<file path="src/rtl/seq_muldiv.sv">
// seq_muldiv: radix-2 multi-cycle multiply (shift-add) / divide (restoring) with start/done handshake.
// Optional signed mode: define SEQ_MULDIV_SIGNED_EN to add the i_sgn port (two's-complement operands).
module seq_muldiv #(
  parameter int WIDTH = 16
) (
  input  logic             clk,
  input  logic             rst,
  input  logic             i_start,
  input  logic             i_op,
`ifdef SEQ_MULDIV_SIGNED_EN
  input  logic             i_sgn,
`endif
  input  logic [WIDTH-1:0] i_a,
  input  logic [WIDTH-1:0] i_b,
  output logic             o_busy,
  output logic             o_done,
  output logic [WIDTH-1:0] o_result_lo,
  output logic [WIDTH-1:0] o_result_hi,
  output logic             o_dbz
);

  localparam int            CW       = $clog2(WIDTH + 1);
  localparam logic [CW-1:0] CNT_INIT = CW'(WIDTH);
  localparam logic [CW-1:0] CNT_ONE  = CW'(1);
  localparam logic          OP_DIV   = 1'b1;

  typedef enum logic [1:0] {
    S_IDLE = 2'd0,
    S_RUN  = 2'd1,
    S_DONE = 2'd2
  } state_t;

  state_t r_state;
  state_t w_state_nx;

  logic                 r_busy;
  logic                 r_done;
  logic                 r_op;
  logic                 r_neg_a;
  logic                 r_neg_b;
  logic                 r_dbz_pend;
  logic [CW-1:0]        r_cnt;
  logic [2*WIDTH-1:0]   r_mpnd;
  logic [WIDTH-1:0]     r_mplr;
  logic [2*WIDTH-1:0]   r_acc;
  logic [WIDTH:0]       r_rem;
  logic [WIDTH-1:0]     r_dvd;
  logic [WIDTH-1:0]     r_dvsr;
  logic [WIDTH-1:0]     r_lo;
  logic [WIDTH-1:0]     r_hi;
  logic                 r_dbz;

  logic                 w_accept;
  logic                 w_sgn;
  logic                 w_neg_a;
  logic                 w_neg_b;
  logic [WIDTH-1:0]     w_a_mag;
  logic [WIDTH-1:0]     w_b_mag;
  logic [2*WIDTH-1:0]   w_mul_acc_nx;
  logic [WIDTH:0]       w_rem_sh;
  logic                 w_rem_ge;
  logic [WIDTH:0]       w_rem_nx;
  logic [WIDTH-1:0]     w_quo_nx;
  logic [2*WIDTH-1:0]   w_prod_fix;
  logic [WIDTH-1:0]     w_quo_fix;
  logic [WIDTH-1:0]     w_rem_fix;
  logic [WIDTH-1:0]     w_a_orig;

  function automatic logic [WIDTH-1:0] cond_neg_w(input logic neg, input logic [WIDTH-1:0] v);
    return neg ? ({WIDTH{1'b0}} - v) : v;
  endfunction

  function automatic logic [2*WIDTH-1:0] cond_neg_2w(input logic neg, input logic [2*WIDTH-1:0] v);
    return neg ? ({2*WIDTH{1'b0}} - v) : v;
  endfunction

`ifdef SEQ_MULDIV_SIGNED_EN
  assign w_sgn = i_sgn;
`else
  assign w_sgn = 1'b0;
`endif

  // Operands iterate as magnitudes; signs are remembered for the final fix-up.
  assign w_neg_a  = w_sgn & i_a[WIDTH-1];
  assign w_neg_b  = w_sgn & i_b[WIDTH-1];
  assign w_a_mag  = cond_neg_w(w_neg_a, i_a);
  assign w_b_mag  = cond_neg_w(w_neg_b, i_b);
  assign w_accept = i_start & ~r_busy;

  assign w_mul_acc_nx = r_acc + (r_mplr[0] ? r_mpnd : {2*WIDTH{1'b0}});

  // Remainder stays below the divisor, so WIDTH+1 bits hold the shifted value.
  assign w_rem_sh = {r_rem[WIDTH-1:0], r_dvd[WIDTH-1]};
  assign w_rem_ge = (w_rem_sh >= {1'b0, r_dvsr});
  assign w_rem_nx = w_rem_ge ? (w_rem_sh - {1'b0, r_dvsr}) : w_rem_sh;
  assign w_quo_nx = {r_dvd[WIDTH-2:0], w_rem_ge};

  assign w_prod_fix = cond_neg_2w(r_neg_a ^ r_neg_b, w_mul_acc_nx);
  assign w_quo_fix  = cond_neg_w(r_neg_a ^ r_neg_b, w_quo_nx);
  assign w_rem_fix  = cond_neg_w(r_neg_a, w_rem_nx[WIDTH-1:0]);
  assign w_a_orig   = cond_neg_w(r_neg_a, r_dvd);

  always_comb begin
    w_state_nx = r_state;
    case (r_state)
      S_IDLE: begin
        if (w_accept) w_state_nx = S_RUN;
        else          w_state_nx = S_IDLE;
      end
      S_RUN: begin
        if (r_dbz_pend || (r_cnt == CNT_ONE)) w_state_nx = S_DONE;
        else                                  w_state_nx = S_RUN;
      end
      S_DONE: begin
        if (w_accept) w_state_nx = S_RUN;
        else          w_state_nx = S_IDLE;
      end
      default: w_state_nx = S_IDLE;
    endcase
  end

  always_ff @(posedge clk) begin
    if (rst) begin
      r_state <= S_IDLE;
      r_busy  <= 1'b0;
      r_done  <= 1'b0;
    end else begin
      r_state <= w_state_nx;
      r_busy  <= (w_state_nx == S_RUN);
      r_done  <= (w_state_nx == S_DONE);
    end
  end

  always_ff @(posedge clk) begin
    if (rst) begin
      r_op       <= 1'b0;
      r_neg_a    <= 1'b0;
      r_neg_b    <= 1'b0;
      r_dbz_pend <= 1'b0;
      r_cnt      <= {CW{1'b0}};
      r_mpnd     <= {2*WIDTH{1'b0}};
      r_mplr     <= {WIDTH{1'b0}};
      r_acc      <= {2*WIDTH{1'b0}};
      r_rem      <= {(WIDTH+1){1'b0}};
      r_dvd      <= {WIDTH{1'b0}};
      r_dvsr     <= {WIDTH{1'b0}};
      r_lo       <= {WIDTH{1'b0}};
      r_hi       <= {WIDTH{1'b0}};
      r_dbz      <= 1'b0;
    end else if (w_accept) begin
      r_op       <= i_op;
      r_neg_a    <= w_neg_a;
      r_neg_b    <= w_neg_b;
      r_dbz_pend <= (i_op == OP_DIV) && (i_b == {WIDTH{1'b0}});
      r_cnt      <= CNT_INIT;
      r_mpnd     <= {{WIDTH{1'b0}}, w_a_mag};
      r_mplr     <= w_b_mag;
      r_acc      <= {2*WIDTH{1'b0}};
      r_rem      <= {(WIDTH+1){1'b0}};
      r_dvd      <= w_a_mag;
      r_dvsr     <= w_b_mag;
      r_dbz      <= 1'b0;
    end else if (r_state == S_RUN) begin
      if (r_dbz_pend) begin
        // Divide-by-zero skips iteration; the dividend is still intact in r_dvd.
        r_lo  <= {WIDTH{1'b1}};
        r_hi  <= w_a_orig;
        r_dbz <= 1'b1;
      end else begin
        r_cnt  <= r_cnt - CNT_ONE;
        r_mpnd <= r_mpnd << 1;
        r_mplr <= r_mplr >> 1;
        r_acc  <= w_mul_acc_nx;
        r_rem  <= w_rem_nx;
        r_dvd  <= w_quo_nx;
        if (r_cnt == CNT_ONE) begin
          if (r_op == OP_DIV) begin
            r_lo <= w_quo_fix;
            r_hi <= w_rem_fix;
          end else begin
            r_lo <= w_prod_fix[WIDTH-1:0];
            r_hi <= w_prod_fix[2*WIDTH-1:WIDTH];
          end
        end
      end
    end
  end

  assign o_busy      = r_busy;
  assign o_done      = r_done;
  assign o_result_lo = r_lo;
  assign o_result_hi = r_hi;
  assign o_dbz       = r_dbz;

endmodule

</file>
<file path="config.mk">
export PLATFORM = asap7
export DESIGN_NAME = seq_muldiv
export DESIGN_NICKNAME = d
export VERILOG_FILES = /design/src/rtl/seq_muldiv.sv
export SDC_FILE = /design/constraint.sdc
export NUM_CORES = 1
export LEC_CHECK = 0
export BUFFER_PORTS_ARGS = -buffer_cell BUFx2_ASAP7_75t_R
export CORE_UTILIZATION = 25
export CORNER = WC
export DETAILED_ROUTE_END_ITERATION = 6
export PLACE_DENSITY = 0.53
export RECOVER_POWER = 25
export SETUP_SLACK_MARGIN = 50.0
export SYNTH_ARGS = -nofsm -noshare
export SYNTH_HDL_FRONTEND = slang
export SYNTH_SLANG_ARGS = --single-unit
</file>
<file path="constraint.sdc">
# times in ps, capacitances in fF
create_clock -name clk -period 1390 [get_ports clk]
set_input_delay 278 -clock clk [delete_from_list [all_inputs] [get_ports clk]]
set_output_delay 278 -clock clk [all_outputs]
set_load 2 [all_outputs]
</file>
==> results of run 1 <==
==> sequential cells by signal (all words and copies together), names as in the netlist <==
signal	flops
r_mpnd	32
r_dvd	16
r_dvsr	16
o_dbz	1
r_rem	16
r_dbz_pend	1
r_cnt	5
r_state	2
r_acc	32
r_op	1
o_result_hi	16
o_result_lo	16
r_mplr	16
==> through the flow <==
step	std cells	hold slack, ps	util (%)	area, sq um
floorplan	1533	82.43	-	184.9
global placement	1684	85.39	25.18	184.7
detailed placement	1684	85.24	25.18	184.7
CTS	1716	87.54	26.42	193.8
global route	1716	89.87	26.41	193.7
finish	1716	86.13	26.41	193.7
==> final cells by class <==
| type | count | area, sq um | area share (%) |
|---|---|---|---|
| flip-flops and latches | 170 | 49.59 | 25.60 |
| inverters | 126 | 5.599 | 2.890 |
| well taps | 251 | 7.319 | 3.779 |
| clock buffers | 23 | 7.100 | 3.666 |
| multi-input cells | 1056 | 116.0 | 59.90 |
| repair buffers | 81 | 6.080 | 3.139 |
| clock inverters | 9 | 1.983 | 1.024 |
==> metal layers <==
layer  GRT usage [%]  vias up
M1                 -     4982
M2             15.63     7374
M3             12.17      618
M4             1.564       71
M5             1.820        0
M6                 0        0
M7                 0        -
==> power by group through the flow <==
stage	Combinational (mW)	Sequential [mW]	Clock [mW]
4_1_cts	0.0919	0.138	0.147
5_1_grt	0.0963	0.138	0.152
2_1_floorplan	0.0914	0.133	0
3_5_place_dp	0.0916	0.141	0
6_report	0.0921	0.138	0.146
3_3_place_gp	0.0913	0.141	0
==> synthesized netlist by cell type, drive strengths merged, types with 47 or more instances <==
library cell and n:
AND2 76, AO21 59, BUF 181, DFFHQN 170, INV 126, NAND2 132
NOR2 96, OA21 149, OA211 85, OR2 48, OR3 47, XNOR2 108
==> critical path, cell delays in order (launching register included) <==
cell and delay, ps:
DFFHQNx1 259, BUFx5 172, INVx2 112, OA21x2 55, OR3x1 44, AO32x1 52
AO32x1 67, AO211x2 44, AO21x1 47, AND2x4 43, XNOR2x1 35, AO222x2 61
OA211x2 54
==> layout by cell type (no fill, tap or decap), types with 8 or more instances in the layout <==
cell	netlist	layout
DFFHQNx1	170	169
OA21x2	149	149
NAND2x1	132	132
INVx1	121	121
NOR2x1	96	96
XNOR2x2	94	94
OA211x2	85	85
BUFx2	165	78
AND2x2	75	75
AO21x1	59	59
OR2x2	48	48
OR3x1	47	47
AOI21x1	36	36
MAJx2	35	35
AO221x1	28	28
OR4x1	27	27
AND3x1	26	26
AOI211x1	19	19
BUFx16f	0	16
XNOR2x1	14	14
OAI21x1	13	13
XOR2x2	12	12
OR5x1	11	11
OA222x2	8	8
AND4x1	8	8
==> worst max-delay path by stage <==
stage                   start             end  slack [ps]
finish              r_mplr[0]  o_result_hi[2]         291
global route        r_mplr[0]  o_result_hi[2]         269
CTS                 r_mplr[0]  o_result_hi[2]         448
detailed placement  r_mplr[0]  o_result_hi[2]         453
global placement    r_mplr[0]  o_result_hi[2]         459
floorplan           r_mplr[0]  o_result_hi[2]         348
==> logic make-up after synthesis <==
kind of cell | share of synthesized area (%)
AND/OR/NAND/NOR | 23.28
AO/OA/AOI/OAI | 26.25
XOR/XNOR | 10.52
flip-flops | 26.81
buffers and inverters | 10.45
adder cells (fa/ha/maj) | 2.704
==> run metrics, run 1 <==
r2r endpoint o_result_hi[2]; Leak approximately 2500 nW; Starting DRT DRC Count between 200 and 300; Pwr Total 0.3756 mW; WL M2 1.987 mm; DR vias/cell between 7 and 8; R2R Setup Slk a little under 300 ps; Top FF cell, synth DFFHQNx1; die width between 20 and 30 um; CTS tree built; share of synthesized registers carrying an async set or reset 0%; nets 1490; total grt overflow 0; Final Cycle Share roughly 79%; DRT Pass-1 Iters 4; syn avg cell area 0.1206 sq um; Seq/Total Area, Yosys a little over a quarter; Clock Sinks between 150 and 200; Detailed Route WL between 4 and 5 mm; DP HPWL ~3.3 mm; setup bufs post-CTS 0; Detail Route Antenna Nets 0; first-pass GRT wire length 6.786 mm; Worst-Skew Late Latency around 120 ps; Cell Pwr Density about 1900 mW/mm^2; reg2reg path depth 12; Synth top area share 26.81%; Crit. End Element flip-flop; Num CTS Buffers 17; setup TNS 0 ps; CTS resizes 0; Net Sw Frac about 30%; Vias 13050; Int Power 0.2612 mW; Seq pwr share between 30% and 40%; Slew Limit Fails between 100 and 150; core area roughly 730 sq um; final setup violation count 0; DIE AREA approximately 850 sq um; synth unique cells 44; M4 WL roughly 330 um; area leader, netlist DFFHQNx1; Antenna diodes 0; Placer Congestion ~0.57; cell depth of the worst min-delay path 1; top cells by area, synth DFFHQNx1 (27%), OA21x2 (8.2%), XNOR2x2 (8.2%); Mapped Cells 1533; DRC viols 0; NetSw about 0.11 mW; register bit count reported by yosys 170; Peak supply drop ~770 uV; Clock transition at path regs 21 ps; status finished, violations left; CP required ~1500 ps; Max Cap Viol 0; Chip Height 29.20 um; violated checks max-slew violations; IO Pins 71; Starting Density 25.21%; combinational share of power 24.5%; WS Path Type reg -> reg; FP Rows 100; Max-slew headroom -37.73%; Place WS 453.0 ps; CTS Root Cell BUFx8; Worst Path Arrival ~1200 ps; cts hold-fix bufs 0; share of cells above drive strength 1 approximately 43%; vias in the first global route 11810; CTS max path bufs 2; pin count of the biggest net entering global routing 73; Clock Power Share about two fifths; Worst R2R Start r_mplr[0]; Mapped Area 184.9 sq um; gr usage total under 10%; worst-path fanout max 70; Period minus WS final ~1100 ps; DR WL/cell 2.647 um; Clock Skew between 10 and 15 ps; top sig layer M5; worst hold path endpoint o_result_lo[9]; worst setup margin roughly 290 ps; H-tree depth 4; Warnings, synthesis 1; final hold vios 0; Highest Clock Rate ~0.91 GHz; wire length on M3 roughly 2.1 mm; fill count roughly 3200; crit start category flip-flop; Synthesized Nets about 1600; hold path start o_result_lo[9]; Tightest Pin Transition between 400 and 500 ps; RSZ-0062 raised after global routing false; Layout area overhead 4.746%; Hold Path Class reg -> reg; Port-buffer cells 70
No activity file was read; power rests on OpenSTA's default activity.
==> run 2, diff against run 1 <==
==> constraint.sdc (replaced) <==
# times in ps, capacitances in fF
create_clock -name clk -period 1120 [get_ports clk]
set_input_delay 224 -clock clk [delete_from_list [all_inputs] [get_ports clk]]
set_output_delay 224 -clock clk [all_outputs]
set_load 2 [all_outputs]
==> run metrics, run 2 (synthesis results as in run 1) <==
first-pass GRT wire length 6.740 mm (-0.68%); pin count of the biggest net entering global routing 106 (+45%); Pwr Total 0.4537 mW (+21%); DRC viols 0 (unchanged); worst-path fanout max 45 (-36%); Vias 12950 (-0.77%); Clock transition at path regs 21 ps (about the same); worst setup path end o_result_hi[13]; Chip Height 29.20 um (unchanged); FP Rows 100 (unchanged); Period minus WS final 851.1 ps (-247.9 ps); critical path cell sequence BUFx3 -> AOI21x1 -> OR3x1 -> OA21x2 -> AO221x1 -> OA211x2 -> AO31x2 -> OA21x2 -> OA222x2 -> XOR2x2 -> AND4x1 -> AO221x1; Starting Density 25.21% (unchanged); Crit path largest cell delay 168 ps (-91 ps); Worst Path Arrival 945 ps (-259 ps); CTS Root Cell BUFx8; cell depth of the worst min-delay path 1 (unchanged); Peak supply drop 1033 uV (+34%); IO Pins 71 (unchanged); Final Cycle Share 75.99% (-3.1 points); M4 WL 322 um (-1.5%); total grt overflow 0 (unchanged); H-tree depth 4 (unchanged); Layout area overhead 3.974%; die width 29.20 um (unchanged); Crit. End Element flip-flop; commonest cells after routing, fill and taps aside DFFHQNx1 (169), OA21x2 (149), NAND2x1 (132); setup TNS 0 ps (unchanged); nets 1491 (+0.067%); status finished, violations left; Highest Clock Rate 1.175 GHz (+29%); Leak 2476 nW (-0.38%); Hold Path Class reg -> reg; Slew Limit Fails 42 (-68%); crit start category flip-flop; Num CTS Buffers 17 (unchanged); CTS resizes 0 (unchanged); CTS max path bufs 2 (unchanged); setup bufs post-CTS 0 (unchanged); Max-slew headroom -17.75% (+20 points); DP HPWL 3.325 mm (+0.59%); Antenna diodes 0 (unchanged); Worst R2R Start r_mplr[0]; Top Registers r_acc: 32 flops, r_mpnd: 32 flops; Crit-path slowest cell DFFHQNx1; Cell Pwr Density 2360 mW/mm^2 (+22%); share of cells above drive strength 1 43.38% (about the same); WL M2 1.967 mm (-1.0%); DR vias/cell 7.539 (-0.82%); CTS tree built; RSZ-0062 raised after global routing false; Tightest Pin Transition 376.8 ps (-63.94 ps); Worst-Skew Late Latency 120 ps (about the same); Clock Sinks 170 (unchanged); DRT Pass-1 Iters 4 (unchanged); Detail Route Antenna Nets 0 (unchanged); wire length on M3 2.141 mm (+1.1%); gr usage total 6.348% (-0.038 points); Max Cap Viol 0 (unchanged); reg2reg path depth 12 (unchanged); violated checks max-slew violations; final hold vios 0 (unchanged); Detailed Route WL 4.544 mm (about the same); CP required 1214 ps (-281 ps); Clock Skew 10.88 ps (-0.3357 ps); WS Path Type reg -> reg; R2R Setup Slk 269 ps (-22 ps); r2r endpoint o_result_hi[13]; final setup violation count 0 (unchanged); hold path start o_result_lo[7]; DIE AREA 852.4 sq um (unchanged); fill count 3315 (+2.8%); core area 733.4 sq um (unchanged); most common cell after layout, fill and taps aside DFFHQNx1; crit path from r_mplr[0]; cts hold-fix bufs 0 (unchanged); Starting DRT DRC Count 276 (-2.1%); Placer Congestion 0.5771 (+0.49%); DR WL/cell 2.646 um (about the same); vias in the first global route 11650 (-1.4%); Port-buffer cells 70 (unchanged)
run 2: changes by cell type in the layout (fill, tap and decap cells not counted):
cell,before,now
BUFx5,4,2
INVx6,2,6
INVx5,0,1
CKINVDCx8,1,0
BUFx3,0,2
BUFx4f,0,1
BUFx6f,0,2
BUFx24,3,1
CKINVDCx5p33,4,0
INVx3,3,2
BUFx10,2,3
run 2: power by group:
| group | switching (mW) | total, mW | leakage, nW | internal (mW) |
|---|---|---|---|---|
| Sequential | 0.0155 | 0.170 | 449 | 0.154 |
| Clock | 0.0668 | 0.169 | 158 | 0.102 |
| Combinational | 0.0546 | 0.114 | 1870 | 0.0577 |
| Total | 0.137 | 0.454 | 2480 | 0.314 |
run 2: routing by layer:
| metal | track usage, % | part of all wire (%) | vias to the layer above |
|---|---|---|---|
| M7 | 0 | 0 | - |
| M6 | 0 | 0 | 0 |
| M5 | 1.666 | 2.5 | 0 |
| M4 | 1.868 | 7.1 | 80 |
| M3 | 12.16 | 47 | 574 |
| M2 | 15.31 | 43 | 7305 |
| M1 | - | - | 4986 |
run 2: how the worst min path moves through the flow:
stage          slack (ps)        endpoint
6_report               86  o_result_lo[7]
3_3_place_gp           85  o_result_lo[6]
5_1_grt                89  o_result_lo[8]
2_1_floorplan          82  o_result_hi[1]
4_1_cts                87  o_result_lo[9]
3_5_place_dp           85  o_result_lo[8]
run 2: through the flow:
stage / area (sq um) / setup WS (ps) / cells / hold WS, ps / util, %
finish: 192.3 / 268.9 / 1717 / 85.96 / 26.22
global route: 192.3 / 259.5 / 1717 / 88.97 / 26.22
CTS: 192.4 / 302.0 / 1717 / 86.63 / 26.23
detailed placement: 184.9 / 315.4 / 1685 / 85.42 / 25.21
global placement: 184.9 / 313.0 / 1685 / 85.49 / 25.21
floorplan: 184.9 / 78.31 / 1533 / 82.43 / -
run 2: worst max-delay path, delay by kind of cell (launching register included):
| kind | cells | cell delay (ps) |
|---|---|---|
| compound gates | 8 | 349 |
| simple gates | 2 | 99 |
| flops | 1 | 168 |
| buf+inv | 1 | 133 |
| xor+xnor | 1 | 55 |
run 2: layout make-up:
class	instances	area [sq um]	area share, %
timing repair buffer	82	6.240	3.246
tap	251	7.319	3.807
clock inverter	8	0.8748	0.4550
sequential	170	49.59	25.79
clock buffer	24	6.619	3.443
multi-input combinational	1056	116.0	60.35
inverter	126	5.599	2.912
==> run 3, diff against run 2 <==
==> constraint.sdc (replaced) <==
# times in ps, capacitances in fF
create_clock -name clk -period 885 [get_ports clk]
set_input_delay 177 -clock clk [delete_from_list [all_inputs] [get_ports clk]]
set_output_delay 177 -clock clk [all_outputs]
set_load 2 [all_outputs]
==> run metrics, run 3 (synthesis results as in run 1) <==
die width 29.20 um (unchanged); most common cell after layout, fill and taps aside DFFHQNx1; WS Path Type reg -> reg; RSZ-0062 raised after global routing false; pin count of the biggest net entering global routing 72 (-32%); Top Registers r_acc: 32 flops, r_mpnd: 32 flops; DRC viols 0 (unchanged); Vias 12910 (-0.25%); IO Pins 71 (unchanged); worst-path fanout max 12 (-73%); Post-Layout Cell Count 1724 (+0.41%); Max Cap Viol 0 (unchanged); share of cells above drive strength 1 43.79% (+0.40 points); reg2reg path depth 13 (+1); Detailed Route WL 4.499 mm (-0.99%); Place WS 100.4 ps (-215.0 ps); total grt overflow 0 (unchanged); core area 733.4 sq um (unchanged); Final Cycle Share 90.27% (+14 points); H-tree depth 4 (unchanged); GR Layer Usage M4 1.465% (-0.40 points); Antenna diodes 0 (unchanged); cell depth of the worst min-delay path 1 (unchanged); status finished, violations left; DP HPWL 3.297 mm (-0.86%); CTS tree built; FP Rows 100 (unchanged); WL M2 1.996 mm (+1.5%); hold path start o_result_lo[8]; CTS max path bufs 2 (unchanged); Crit. End Element flip-flop; gr busiest metal M2; worst setup margin 86.11 ps (-182.8 ps); r2r endpoint o_result_hi[2]; CTS Root Cell BUFx8; DIE AREA 852.4 sq um (unchanged); fin util 26.42% (+0.21 points); Tightest Pin Transition 423.5 ps (+46.69 ps); Cell Pwr Density 2998 mW/mm^2 (+27%); Port-buffer cells 70 (unchanged); Cells after DPL 1692 (+0.42%); DR WL/cell 2.610 um (-1.4%); Peak supply drop 1073 uV (+3.9%); Max-slew headroom -32.34% (-15 points); Layout area overhead 4.794%; final setup violation count 0 (unchanged); Clock transition at path regs 21 ps (about the same); routing usage on M2 15.79% (+0.48 points); Clock Sinks 170 (unchanged); Highest Clock Rate 1.252 GHz (+6.5%); cts hold-fix bufs 0 (unchanged); violated checks max-slew violations; worst hold path endpoint o_result_lo[8]; Chip Height 29.20 um (unchanged); first-pass GRT wire length 6.734 mm (about the same); Slew Limit Fails 120 (+190%); Starting DRT DRC Count 284 (+2.9%); setup bufs post-CTS 0 (unchanged); vias in the first global route 11480 (-1.5%); Period minus WS final 798.9 ps (-52.23 ps); Leak 2494 nW (+0.72%); commonest cells after routing, fill and taps aside DFFHQNx1 (168), OA21x2 (149), NAND2x1 (132); Worst R2R Start r_mplr[0]; Placer Congestion 0.5699 (-1.2%); nets 1498 (+0.47%); M4 WL 264 um (-18%); Pwr Total 0.5810 mW (+28%); Num CTS Buffers 17 (unchanged); Clock Skew 9.479 ps (-1.400 ps); wire length on M3 2.156 mm (+0.70%); Starting Density 25.21% (unchanged); DRT Pass-1 Iters 4 (unchanged); DR vias/cell 7.490 (-0.66%); CTS resizes 0 (unchanged); gr usage total 6.336% (-0.012 points); final hold vios 0 (unchanged); Detail Route Antenna Nets 0 (unchanged); Hold Path Class reg -> reg; crit start category flip-flop; Worst Path Arrival 905 ps (-40 ps); Worst-Skew Late Latency 120 ps (about the same); M3 GRT Util 12.25% (+0.089 points); CP required 991 ps (-222 ps); fill count 3232 (-2.5%); R2R Setup Slk 86 ps (-183 ps)
-- run 3: cell types whose count changed in the layout (fill, tap and decap cells not counted) --
cell	change
DFFHQNx1	-1
INVx6	-5
INVx5	+1
BUFx4f	+1
BUFx2	+6
AND3x2	+1
DFFHQNx3	+1
CKINVDCx5p33	+3
AND3x1	-1
BUFx24	+1
-- run 3: layout make-up --
type | instances | area, sq um | area share [%]
inverter | 126 | 5.599 | 2.889
multi-input combinational | 1056 | 116.0 | 59.88
clock buffer | 25 | 7.100 | 3.664
timing repair buffer | 89 | 6.751 | 3.484
tap | 251 | 7.319 | 3.777
sequential | 170 | 49.62 | 25.60
clock inverter | 7 | 1.356 | 0.6997
-- run 3: layer usage --
layer,part of all wire [%],vias up
M4,5.9,64
M1,-,4999
M2,44,7293
M7,0,-
M5,1.8,0
M6,0,0
M3,48,556
-- run 3: worst max path at each step --
stage               startpoint        endpoint
detailed placement   r_mplr[0]  o_result_hi[2]
CTS                  r_mplr[0]  o_result_hi[2]
global route         r_mplr[0]  o_result_hi[2]
global placement     r_mplr[0]  o_result_hi[2]
floorplan            r_mplr[0]  o_result_hi[2]
finish               r_mplr[0]  o_result_hi[2]
-- run 3: critical path, stage by stage (launching register included) --
cell and delay (ps):
DFFHQNx3 136, OR3x1 68, FAx1 50, INVx1 42
AO21x1 39, AO221x1 49, AO32x1 54, AO32x1 66
AO211x2 43, AO21x1 45, AND2x4 42, XNOR2x1 35
AO222x2 61, OA211x2 55
-- run 3: stage by stage --
step | hold WS, ps | area (sq um) | setup TNS [ps]
finish | 85.11 | 193.8 | 0
global route | 91.07 | 193.8 | 0
CTS | 86.17 | 193.9 | 0
detailed placement | 85.49 | 185.5 | 0
global placement | 85.57 | 185.5 | 0
floorplan | 82.43 | 186.0 | -34.37
-- run 3: where the power goes --
group,switching [mW],internal (mW),leakage [nW],total (mW)
registers,0.0189,0.196,450,0.215
logic,0.0692,0.0736,1880,0.145
clock network,0.0830,0.138,166,0.221
